==> src/rtl/snake_body_store.sv <==
// Segment store for the snake: advances the body one block per move_tick, grows on
// request, flags wall/self collisions, and streams one segment per idle clock.
module snake_body_store #(
   parameter int SNAKE_LENGTH_BIT = 4,
   parameter int SNAKE_LENGTH_MAX = 16,
   parameter int GRID_W           = 124,
   parameter int GRID_H           = 81,
   parameter int INIT_X           = 62,
   parameter int INIT_Y           = 40,
   parameter int INIT_LENGTH      = 3
) (
   input  logic                        clock_25,
   input  logic                        reset,
   input  logic                        move_tick,
   input  logic [1:0]                  direction,
   input  logic                        grow,
   output logic [6:0]                  snake_head_x,
   output logic [6:0]                  snake_head_y,
   output logic [6:0]                  snake_body_x,
   output logic [6:0]                  snake_body_y,
   output logic [SNAKE_LENGTH_BIT-1:0] body_count,
   output logic [SNAKE_LENGTH_BIT-1:0] snake_length,
   output logic                        busy,
   output logic                        update_done,
   output logic                        collision
);
   localparam int LB = SNAKE_LENGTH_BIT;
   // Length is LB bits wide, so growth stops at the largest representable count.
   localparam logic [LB-1:0] LEN_SAT = '1;

   typedef enum logic [2:0] {S_IDLE, S_SHIFT, S_HEAD, S_CHECK, S_DONE} state_t;

   state_t          r_state, w_next;
   logic [6:0]      r_mem_x [SNAKE_LENGTH_MAX];
   logic [6:0]      r_mem_y [SNAKE_LENGTH_MAX];
   logic [1:0]      r_heading;
   logic [LB-1:0]   r_len, r_newlen, r_idx, r_body_count;
   logic [6:0]      r_head_x, r_head_y, r_cand_x, r_cand_y, r_body_x, r_body_y;
   logic            r_coll, r_grow_pend;

   logic [1:0]      w_dir;
   logic            w_wall, w_start, w_grow;
   logic [6:0]      w_cand_x, w_cand_y;
   logic [LB-1:0]   w_newlen, w_cnt_nxt;

   assign w_start   = (r_state == S_IDLE) && move_tick && !r_coll;
   assign w_grow    = r_grow_pend | grow;
   assign w_cnt_nxt = r_body_count + 1'b1;

   // Reversal keeps the current heading; wall test precedes arithmetic to avoid wrap.
   always_comb begin
      w_dir    = (direction == (r_heading ^ 2'b10)) ? r_heading : direction;
      w_wall   = 1'b0;
      w_cand_x = r_head_x;
      w_cand_y = r_head_y;
      case (w_dir)
         2'b00: if (r_head_y == 7'd0) w_wall = 1'b1; else w_cand_y = r_head_y - 7'd1;
         2'b01: if (r_head_x == 7'(GRID_W - 1)) w_wall = 1'b1; else w_cand_x = r_head_x + 7'd1;
         2'b10: if (r_head_y == 7'(GRID_H - 1)) w_wall = 1'b1; else w_cand_y = r_head_y + 7'd1;
         default: if (r_head_x == 7'd0) w_wall = 1'b1; else w_cand_x = r_head_x - 7'd1;
      endcase
      w_newlen = (w_grow && (r_len != LEN_SAT)) ? r_len + 1'b1 : r_len;
   end

   always_comb begin
      w_next = r_state;
      case (r_state)
         S_IDLE:  if (w_start) w_next = w_wall ? S_DONE : S_SHIFT;
         S_SHIFT: if (r_idx == LB'(1)) w_next = S_HEAD;
         S_HEAD:  w_next = S_CHECK;
         S_CHECK: if (r_idx == r_len - 1'b1) w_next = S_DONE;
         default: w_next = S_IDLE;
      endcase
   end

   always_ff @(posedge clock_25) begin
      if (!reset) begin
         r_state <= S_IDLE;
         for (int k = 0; k < SNAKE_LENGTH_MAX; k++) begin
            r_mem_x[k] <= (k < INIT_LENGTH) ? 7'(INIT_X - k) : 7'h7F;
            r_mem_y[k] <= (k < INIT_LENGTH) ? 7'(INIT_Y)     : 7'h7F;
         end
         r_heading    <= 2'b01;
         r_len        <= LB'(INIT_LENGTH);
         r_newlen     <= LB'(INIT_LENGTH);
         r_idx        <= '0;
         r_head_x     <= 7'(INIT_X);
         r_head_y     <= 7'(INIT_Y);
         r_cand_x     <= 7'(INIT_X);
         r_cand_y     <= 7'(INIT_Y);
         r_body_count <= '0;
         r_body_x     <= 7'(INIT_X);
         r_body_y     <= 7'(INIT_Y);
         r_coll       <= 1'b0;
         r_grow_pend  <= 1'b0;
      end else begin
         r_state     <= w_next;
         r_grow_pend <= r_grow_pend | grow;
         case (r_state)
            S_IDLE: begin
               // Data is fetched for the index being presented next, keeping them aligned.
               r_body_count <= w_cnt_nxt;
               r_body_x     <= r_mem_x[w_cnt_nxt];
               r_body_y     <= r_mem_y[w_cnt_nxt];
               if (w_start) begin
                  r_heading <= w_dir;
                  if (w_wall) begin
                     r_coll <= 1'b1;
                  end else begin
                     r_cand_x    <= w_cand_x;
                     r_cand_y    <= w_cand_y;
                     r_newlen    <= w_newlen;
                     r_idx       <= w_newlen - 1'b1;
                     r_grow_pend <= 1'b0;
                  end
               end
            end
            S_SHIFT: begin
               r_mem_x[r_idx] <= r_mem_x[r_idx - 1'b1];
               r_mem_y[r_idx] <= r_mem_y[r_idx - 1'b1];
               r_idx          <= r_idx - 1'b1;
            end
            S_HEAD: begin
               r_mem_x[0] <= r_cand_x;
               r_mem_y[0] <= r_cand_y;
               r_head_x   <= r_cand_x;
               r_head_y   <= r_cand_y;
               r_len      <= r_newlen;
               r_idx      <= LB'(1);
            end
            S_CHECK: begin
               if (r_mem_x[r_idx] == r_head_x && r_mem_y[r_idx] == r_head_y) r_coll <= 1'b1;
               r_idx <= r_idx + 1'b1;
            end
            default: begin
               // Refresh the frozen stream entry so it reflects the committed move.
               r_body_x <= r_mem_x[r_body_count];
               r_body_y <= r_mem_y[r_body_count];
            end
         endcase
      end
   end

   assign snake_head_x = r_head_x;
   assign snake_head_y = r_head_y;
   assign snake_body_x = r_body_x;
   assign snake_body_y = r_body_y;
   assign body_count   = r_body_count;
   assign snake_length = r_len;
   assign busy         = (r_state != S_IDLE);
   assign update_done  = (r_state == S_DONE);
   assign collision    = r_coll;
endmodule

==> config.mk <==
export PLATFORM = ihp-sg13g2
export DESIGN_NAME = snake_body_store
export DESIGN_NICKNAME = d
export VERILOG_FILES = /design/src/rtl/snake_body_store.sv
export SDC_FILE = /design/constraint.sdc
export NUM_CORES = 1
export LEC_CHECK = 0
export BUFFER_PORTS_ARGS = -buffer_cell sg13g2_buf_2
export CORE_ASPECT_RATIO = 0.6
export CORE_UTILIZATION = 45
export DETAILED_ROUTE_END_ITERATION = 8
export PLACE_DENSITY_LB_ADDON = 0.05
export SYNTH_ARGS = -nofsm -noshare
export SYNTH_HDL_FRONTEND = slang
export SYNTH_SLANG_ARGS = --single-unit
export TNS_END_PERCENT = 20
==> constraint.sdc <==
create_clock -name clock_25 -period 1.8 [get_ports clock_25]
set_input_delay 0.18 -clock clock_25 [delete_from_list [all_inputs] [get_ports clock_25]]
set_output_delay 0.18 -clock clock_25 [all_outputs]
set_load 0.02 [all_outputs]
==> results.md, run 1 <==
* Leak at 2920 nW
* Nets at 2,566
* WL per Instance at 40.3 um
* Clock transition at path regs at 0.03 ns
* Final hold vios at 0
* Total Wirelength at 103 mm
* Hold Crit Depth at 3
* Setup crit end kind: register
* Seq pwr share at 0.334
* Switch Pwr at 8.53 mW
* Syn-to-layout area delta at 10.9%
* Vias at 17,100
* Post-DP HPWL at 80.9 mm
* Worst-Margin Slew at 0.435 ns
* Commonest non-fill, non-tap cells in the layout: 464 x nor2_1, 297 x tiehi, 293 x dfrbpq_1
* Setup ws final at -0.00621 ns
* Fmax at 554 MHz
* Fill count at 4,910
* Fraction of layout cells with a size suffix above 1 at 0.0999
* Tapcell Cnt at 0
* MaxCap Viol Count at 0
* CP peak stage delay at 0.19 ns
* Reg2Reg Setup Slack at -0.006 ns
* Placed Cells incl. Taps at 2,504
* Metal3 routed wirelength at 55.2 mm
* Sw Share at 0.295
* Worst VDD drop at 17.3 mV
* RSZ-0062 raised after global routing: yes
* CP delay by family, top: buffers and inverters
* Core Region at 86,800 sq um
* GRT Total Usage at 0.120
* Skew final at 0.00837 ns
* Max Slew Vio Count at 0
* Post-synthesis cell type count at 39
* FP Rows at 60
* Status: complete, but fails checks
* FF-to-FF path depth at 11
* Most common cell after layout, fill and taps aside: nor2_1
* Internal at 20.3 mW
* Routability-driven placement congestion ratio at 0.489
* Post-route insts no fill at 2,562
* First-pass GRT wire length at 149 mm
* Hold path startpoint: grow
* FF+latch count, synth at 297
* DRC violations left at 0
* CP Cell Sequence: buf_8, buf_16, buf_2, buf_4, mux2_1, xor2_1, o21ai_1, nand3_1, a221oi_1, nand4_1, o21ai_1
* Seq/Total Area, Yosys at 0.367
* Routed length on Metal4 at 1.89 mm
* CP Data Required Time at 1.94 ns
* Metal3 global-route usage at 0.231
* # setup viols final at 1
* Relative slew slack at 0.826
* Combinational share of power at 0.450
* Die W at 418 um
* Initial Util at 0.457
* Clock Tree Root: buf_16
* CP Launch Type: register
* PortBufs at 44
* Post-CTS Hold Buffers at 0
* Vias in the first global route at 17,600
* Drt first pass iters at 5
* Clk sink count at 297
* Failing checks: negative setup slack
* Largest net degree at the start of global routing at 9
* CTS tree: built
* DR iter-0 viols at 1,043
* Number of vias per cell at 6.67
* CP max FO at 8
* I/O Pins at 45
* Max-fanout violation count at 0
* GRT overflow at 0
* Max Root-Sink Buffers at 3
* Busiest grt layer: Metal2
* Clock latency on the worst-skew pair at 0.28 ns
* Critical-path top delay cell: dfrbpq_2
* Hold WC Path Type: in -> reg
* H-Tree Depth at 3
* Min Tclk post-route at 1.81 ns
* Synthesized instance count at 2,276
* GR Util Metal4 at 0.000539
* FF-to-FF End: collision
* Metal2 Routed Length at 46.2 mm
* Setup TNS after final layout at -0.00621 ns
* Worst EP arrival at 1.95 ns
* Clock network power share at 0.216
* Mapped cell area at 39,700 sq um
* Synthesis Warnings at 1
* Chip Height at 265 um
* WP buf/inv at 4
* Syn avg cell area at 17.4 sq um
* Antenna cells at 0
* Final period utilization at 1.00
* Clock buffer count from CTS at 47
* DIE AREA at 111,000 sq um
* Metal2 usage at 0.248
* Power Density at 656 nW/um^2
* Crit Path Category: reg -> reg
* Endpoint, Worst Hold: r_grow_pend
* Final antenna-violating net count at 0
* Cell mode on critical path: o21ai_1
* Antenna violations before repair at 0
final cells by class:
cell class	instances	area, sq um	share of cell area
multi-input combinational	1465	20800	0.473
sequential	297	14600	0.331
timing repair buffer	414	3960	0.0901
clock buffer	50	2270	0.0516
tie	297	2160	0.0490
inverter	38	214	0.00487
clock inverter	1	5.44	0.000124
Yosys cell counts (all sizes together):
| cell type | instances | area share |
|---|---|---|
| nand4 | 12 | 0.0033 |
| buf | 475 | 0.10 |
| xnor2 | 27 | 0.0099 |
| or3 | 4 | 0.0013 |
| a22oi | 22 | 0.0060 |
| nor4 | 11 | 0.0041 |
| and3 | 1 | 0.00032 |
| a21oi | 256 | 0.059 |
| nor2 | 466 | 0.085 |
| mux2 | 57 | 0.026 |
| or2 | 12 | 0.0027 |
| or4 | 1 | 0.00037 |
| a221oi | 15 | 0.0055 |
| nand2 | 87 | 0.016 |
| nor3 | 33 | 0.0081 |
| o21ai | 72 | 0.016 |
| and2 | 14 | 0.0032 |
| inv | 38 | 0.0053 |
| and4 | 2 | 0.00073 |
| mux4 | 255 | 0.25 |
| xor2 | 18 | 0.0066 |
| nor2b | 22 | 0.0051 |
| dfrbpq | 297 | 0.37 |
| nand2b | 14 | 0.0033 |
| nand3b | 4 | 0.0013 |
| tiehi | 1 | 0.00018 |
| nand3 | 45 | 0.010 |
| a21o | 15 | 0.0048 |
cells by family (layout without fill, tap and decap cells):
| kind of cell | after synthesis | count (layout) | synth area share |
|---|---|---|---|
| buffers and inverters | 513 | 503 | 0.108 |
| AND/OR/NAND/NOR | 728 | 728 | 0.146 |
| AO/OA/AOI/OAI | 380 | 380 | 0.0915 |
| other | 1 | 297 | 0.000183 |
| XOR/XNOR | 45 | 45 | 0.0165 |
| flip-flops | 297 | 297 | 0.367 |
| multiplexers | 312 | 312 | 0.271 |
worst max path at each step:
stage,to,slack (ns),cells past startpoint
finish,collision,-0.006,11
CTS,collision,0.004,9
floorplan,snake_body_x[1],0.23,7
global placement,collision,-0.13,9
global route,collision,-0.11,9
detailed placement,collision,-0.16,9
stage by stage:
stage	setup slack (ns)	power [mW]	area, sq um	util	hold WS [ns]
detailed placement	-0.158	22.4	41600	0.479	0.300
global placement	-0.132	22.4	41600	0.479	0.297
finish	-0.00621	28.9	44000	0.507	0.129
CTS	0.00380	28.7	43900	0.506	0.0605
floorplan	0.233	19.2	41800	-	0.273
global route	-0.112	29.9	44000	0.507	0.0738
power by group through the flow:
stage                     sequential, mW  clock [mW]  combinational [mW]
after floorplan                     9.34           0                9.89
after global placement              9.70           0                12.7
after detailed placement            9.70           0                12.7
after CTS                           9.65        6.26                12.8
after global routing                9.72        6.51                13.6
final                               9.65        6.23                13.0
worst min-delay path, stage by stage:
cell	delay (ns)
buf_2	0.06
nor2_1	0.08
nor3_1	0.05
repair_timing:
item	4_1_cts	5_1_grt
setup buffers	2	5
gates resized for setup	5	10
setup endpoints to repair	1	3
pin swaps	5	5
layer usage:
layer,vias to the layer above,part of all wire
Metal1,8606,-
Metal2,8175,0.45
Metal3,303,0.53
Metal4,9,0.018
Metal5,-,0.00050
sequential cells by signal (all words and copies together), names as in the netlist, 7 cells and up, named ones only:
| name | flops |
|---|---|
| snake_head_y | 7 |
| snake_body_y | 7 |
| snake_body_x | 7 |
| r_cand_x | 7 |
| r_mem_y | 112 |
| r_cand_y | 7 |
| snake_head_x | 7 |
| r_mem_x | 112 |
Power figures use the tool's default switching activity.
==> run 2: changes to the inputs <==
Clock period 1.8 ns to 1.95 ns, I/O delays scaled along.
==> run 2 against run 1 <==
  * The flow now finishes without violations
  * Sequential share of layout area grew 0.35 points
  * Routed wire length decreased by 1.9%
  * Critical path depth is 2 lower
  * Clock skew grew 0.0017 ns
  * Clock power is 8.5% lower
  * Critical path type unchanged
  * Largest cell class unchanged
  * Highest routed layer unchanged
==> results.md, run 2 (synthesis gave the netlist of run 1 again) <==
* Core Region at 86,800 sq um
* I/O Pins at 45
* Most common cell after layout, fill and taps aside: nor2_1
* Number of vias per cell at 6.69
* DP Area at 41,200 sq um
* Clock latency on the worst-skew pair at 0.28 ns
* Final antenna-violating net count at 0
* CP max FO at 8
* Post-CTS Hold Buffers at 0
* Fraction of layout cells with a size suffix above 1 at 0.0789
* H-Tree Depth at 3
* Fmax at 538 MHz
* Metal2 Routed Length at 44.8 mm
* Final period utilization at 0.953
* GRT Total Usage at 0.118
* Leak at 2930 nW
* Total power at 26.1 mW
* Vias at 17,000
* Utilization after layout at 0.502
* PortBufs at 44
* DIE AREA at 111,000 sq um
* FP Rows at 60
* Biggest regs: r_mem_x (112), r_mem_y (112)
* Finished Cell Area at 43,500 sq um
* Routed length on Metal4 at 2.45 mm
* Clock transition at path regs at 0.03 ns
* MaxCap Viol Count at 0
* Initial Util at 0.457
* # setup viols final at 0
* Chip Height at 265 um
* Worst-Margin Slew at 0.589 ns
* WL per Instance at 39.8 um
* Tapcell Cnt at 0
* Status: finished, final reports clean
* Die W at 418 um
* Largest net degree at the start of global routing at 9
* Commonest non-fill, non-tap cells in the layout: 466 x nor2_1, 297 x tiehi, 294 x dfrbpq_1
* Post-DP HPWL at 80.4 mm
* Clock Tree Root: buf_16
* Total Wirelength at 101 mm
* Worst EP arrival at 2.00 ns
* Power Density at 601 nW/um^2
* RSZ-0062 raised after global routing: yes
* Min Tclk post-route at 1.86 ns
* Worst VDD drop at 19.3 mV
* Hold WC Path Type: in -> reg
* Crit Path Category: reg -> reg
* Skew final at 0.0101 ns
* Placed Cells incl. Taps at 2,494
* Syn-to-layout area delta at 9.73%
* Max-fanout violation count at 0
* Routability-driven placement congestion ratio at 0.508
* GRT overflow at 0
* Antenna cells at 0
* First-pass GRT wire length at 147 mm
* Setup crit end kind: register
* Max Root-Sink Buffers at 3
* Drt first pass iters at 7
* DR top layer: Metal5
* CP Data Required Time at 2.09 ns
* DR iter-0 viols at 912
* Setup TNS after final layout at 0 ns
* DRC violations left at 0
* Final hold vios at 0
* Antenna violations before repair at 0
* CP Launch Type: register
* Metal3 routed wirelength at 54.0 mm
* CTS tree: built
* Relative slew slack at 0.765
* Clk sink count at 297
* Max Slew Vio Count at 0
* Nets at 2,550
* Vias in the first global route at 18,000
* Post-route insts no fill at 2,546
* Clock buffer count from CTS at 47
-- run 2: cell count changes in the layout (fill, tap and decap cells not counted), moves of 2 or more --
cell    change
buf_1      +37
buf_2      -25
nor2_1      +2
buf_16      -2
nor2_2      -2
buf_4      -22
buf_8       -4
-- run 2: routing by layer --
| metal | up-vias | global-route usage |
|---|---|---|
| Metal4 | 15 | 0.00374 |
| Metal5 | - | 0.000274 |
| Metal2 | 8109 | 0.239 |
| Metal1 | 8587 | - |
| Metal3 | 330 | 0.228 |
-- run 2: repair_timing --
action,in CTS,in global routing
pin swaps,3,0
endpoints found under the setup margin,1,14
resized for setup,5,1
setup buffers,1,0
-- run 2: area by class of cell --
cell class	instances	area, sq um
fill	4938	43300
multi-input combinational	1465	20800
sequential	297	14600
timing repair buffer	398	3500
clock buffer	50	2270
tie	297	2160
inverter	38	210
clock inverter	1	5.44
-- run 2: report_power, final --
| group | total, mW | internal, mW | switching (mW) |
|---|---|---|---|
| Sequential | 8.90 | 8.38 | 0.512 |
| Clock | 5.70 | 3.73 | 1.97 |
| Combinational | 11.6 | 6.43 | 5.12 |
-- run 2: critical path, stage by stage, from the launching register on --
cell and delay [ns]:
dfrbpq_2 0.19, buf_8 0.10, buf_8 0.11, buf_8 0.11
mux4_1 0.23, nand4_1 0.14, nand4_1 0.34, nor4_2 0.23
nand4_1 0.15, o21ai_1 0.11
-- run 2: final timing paths --
check	startpoint	endpoint	depth (start not counted)	slack (ns)
setup / recovery	register	collision	9	0.09
hold reg to reg	r_newlen[3]	snake_length[3]	2	0.31
hold / removal	grow	r_grow_pend	3	0.15
setup reg to reg	register	collision	9	0.09
-- run 2: stage by stage --
stage               setup WS [ns]  hold WS, ns
floorplan                   0.383        0.273
global placement           -0.245        0.292
detailed placement         -0.221        0.304
CTS                        0.0150       0.0816
global route              -0.0623       0.0913
finish                     0.0920        0.149
==> run 3: changes to the inputs <==
Settings changed: CORE_MARGIN from default to 35.
==> run 3 against run 2 <==
  * Combinational power hardly changed
  * Register-to-register slack lost 0.03 ns
  * Final cell count increased by 0.27%
  * Die area up 23%
  * Non-clock buffer count increased by 7
  * Clock power hardly changed
  * Critical endpoint unchanged
  * Largest cell class unchanged
  * Largest power group unchanged
==> results.md, run 3 (synthesis gave the netlist of run 1 again) <==
* Leak at 2950 nW
* Clock latency on the worst-skew pair at 0.28 ns
* Crit Path Category: reg -> reg
* Routability-driven placement congestion ratio at 0.500
* First-pass GRT wire length at 148 mm
* DP Area at 41,100 sq um
* GRT overflow at 0
* Seq pwr share at 0.340
* CP max FO at 8
* Number of vias per cell at 6.76
* Internal at 18.5 mW
* Most common cell after layout, fill and taps aside: nor2_1
* Cell mode on critical path: nand4_1
* Post-DP HPWL at 82.6 mm
* Min Tclk post-route at 1.89 ns
* Max Root-Sink Buffers at 3
* Hold WC Path Type: in -> reg
* Total power at 26.3 mW
* Worst EP arrival at 2.02 ns
* Setup TNS after final layout at 0 ns
* Finished Cell Area at 43,500 sq um
* Clock buffer count from CTS at 47
* Final antenna-violating net count at 0
* Relative slew slack at 0.809
* Chip Height at 300 um
* WL per Instance at 40.7 um
* FP Rows at 60
* Final period utilization at 0.967
* RSZ-0062 raised after global routing: yes
* Commonest non-fill, non-tap cells in the layout: 466 x nor2_1, 297 x tiehi, 295 x dfrbpq_1
* Nets at 2,557
* Clk sink count at 297
* Antenna cells at 0
* Hold Crit Depth at 3
* Power Density at 605 nW/um^2
* DIE AREA at 136,000 sq um
* Vias at 17,300
* Initial Util at 0.456
* Clock network power share at 0.218
* Clock Tree Root: buf_16
* MaxCap Viol Count at 0
* H-Tree Depth at 3
* GRT Total Usage at 0.0971
* DR iter-0 viols at 831
* Syn-to-layout area delta at 9.61%
* Setup crit end kind: register
* Fill count at 4,904
* FF-to-FF path depth at 8
* Core Region at 86,900 sq um
* Hold path startpoint: direction[0]
* I/O Pins at 45
* FF-to-FF End: collision
* CP Data Required Time at 2.09 ns
* Max Slew Vio Count at 0
* Fraction of layout cells with a size suffix above 1 at 0.0834
* CTS tree: built
* Tapcell Cnt at 0
* Largest net degree at the start of global routing at 9
* Critical-path top delay cell: nand4_1
* Final hold vios at 0
* # setup viols final at 0
* Antenna violations before repair at 0
* CP Cell Sequence: buf_8, buf_4, mux4_1, nand4_1, nand4_1, nor4_2, nand4_1, o21ai_1
* Worst-Margin Slew at 0.479 ns
* Fmax at 530 MHz
* Skew final at 0.00850 ns
* Die W at 453 um
* Combinational share of power at 0.442
* Biggest regs: r_mem_x (112), r_mem_y (112)
* Drt first pass iters at 5
* Switch Pwr at 7.79 mW
* Endpoint, Worst Hold: r_heading[0]
* PortBufs at 44
* Clock transition at path regs at 0.03 ns
* Worst VDD drop at 7.59 mV
* Status: finished, final reports clean
* Max-fanout violation count at 0
* WHS at 0.214 ns
* DRC violations left at 0
* Total Wirelength at 104 mm
* CP Launch Type: register
* Sw Share at 0.296
* Vias in the first global route at 17,800
* CP peak stage delay at 0.32 ns
* Reg2Reg Setup Slack at 0.06 ns
## run 3: layout make-up
cell class,count,area [sq um],area share
multi-input cells,1465,20800,0.479
flip-flops and latches,297,14600,0.335
repair buffers,405,3450,0.0794
clock buffers,50,2270,0.0522
tie cells,297,2160,0.0496
inverters,38,210,0.00484
clock inverters,1,5.44,0.000125
## run 3: routing by layer
layer	routed length (um)	global-route usage	vias to the layer above
Metal2	46200	0.200	8267
Metal3	54700	0.186	383
Metal4	2990	0.00340	8
Metal1	-	-	8597
Metal5	72	0	-
## run 3: how the worst max path moves through the flow
stage	from	end	slack, ns	cells past startpoint
2_1_floorplan	body_count[1]	snake_body_x[1]	0.38	7
3_3_place_gp	register	collision	-0.18	8
3_5_place_dp	register	collision	-0.15	8
4_1_cts	r_idx[0]	r_mem_x[15][4]	0.01	7
5_1_grt	register	collision	-0.02	8
6_report	register	collision	0.06	8
## run 3: worst max-delay path, delay by kind of cell (launching register included)
kind	cells	cell delay, ns
flip-flops	1	0.27
multiplexers	1	0.26
AND/OR/NAND/NOR	4	0.77
buffers and inverters	2	0.31
AO/OA/AOI/OAI	1	0.13
## run 3: power by group through the flow
| stage | Combinational, mW | Sequential (mW) | Clock, mW |
|---|---|---|---|
| floorplan | 9.13 | 8.62 | 0 |
| global route | 12.2 | 8.99 | 5.96 |
| global placement | 11.4 | 8.97 | 0 |
| CTS | 11.5 | 8.93 | 5.75 |
| finish | 11.6 | 8.93 | 5.72 |
| detailed placement | 11.4 | 8.97 | 0 |
## run 3: stage by stage
stage | instances | setup WS, ns | util
after global placement | 2500 | -0.179 | 0.473
after CTS | 2551 | 0.0121 | 0.500
after detailed placement | 2500 | -0.155 | 0.473
final | 2553 | 0.0648 | 0.500
after global routing | 2553 | -0.0214 | 0.500
after floorplan | 2572 | 0.383 | -
## run 3: what timing repair did
action	CTS	global route
resized for setup	4	5
hold buffers	0	0
setup buffers	0	2
setup endpoints to repair	2	56
pin swaps	1	3
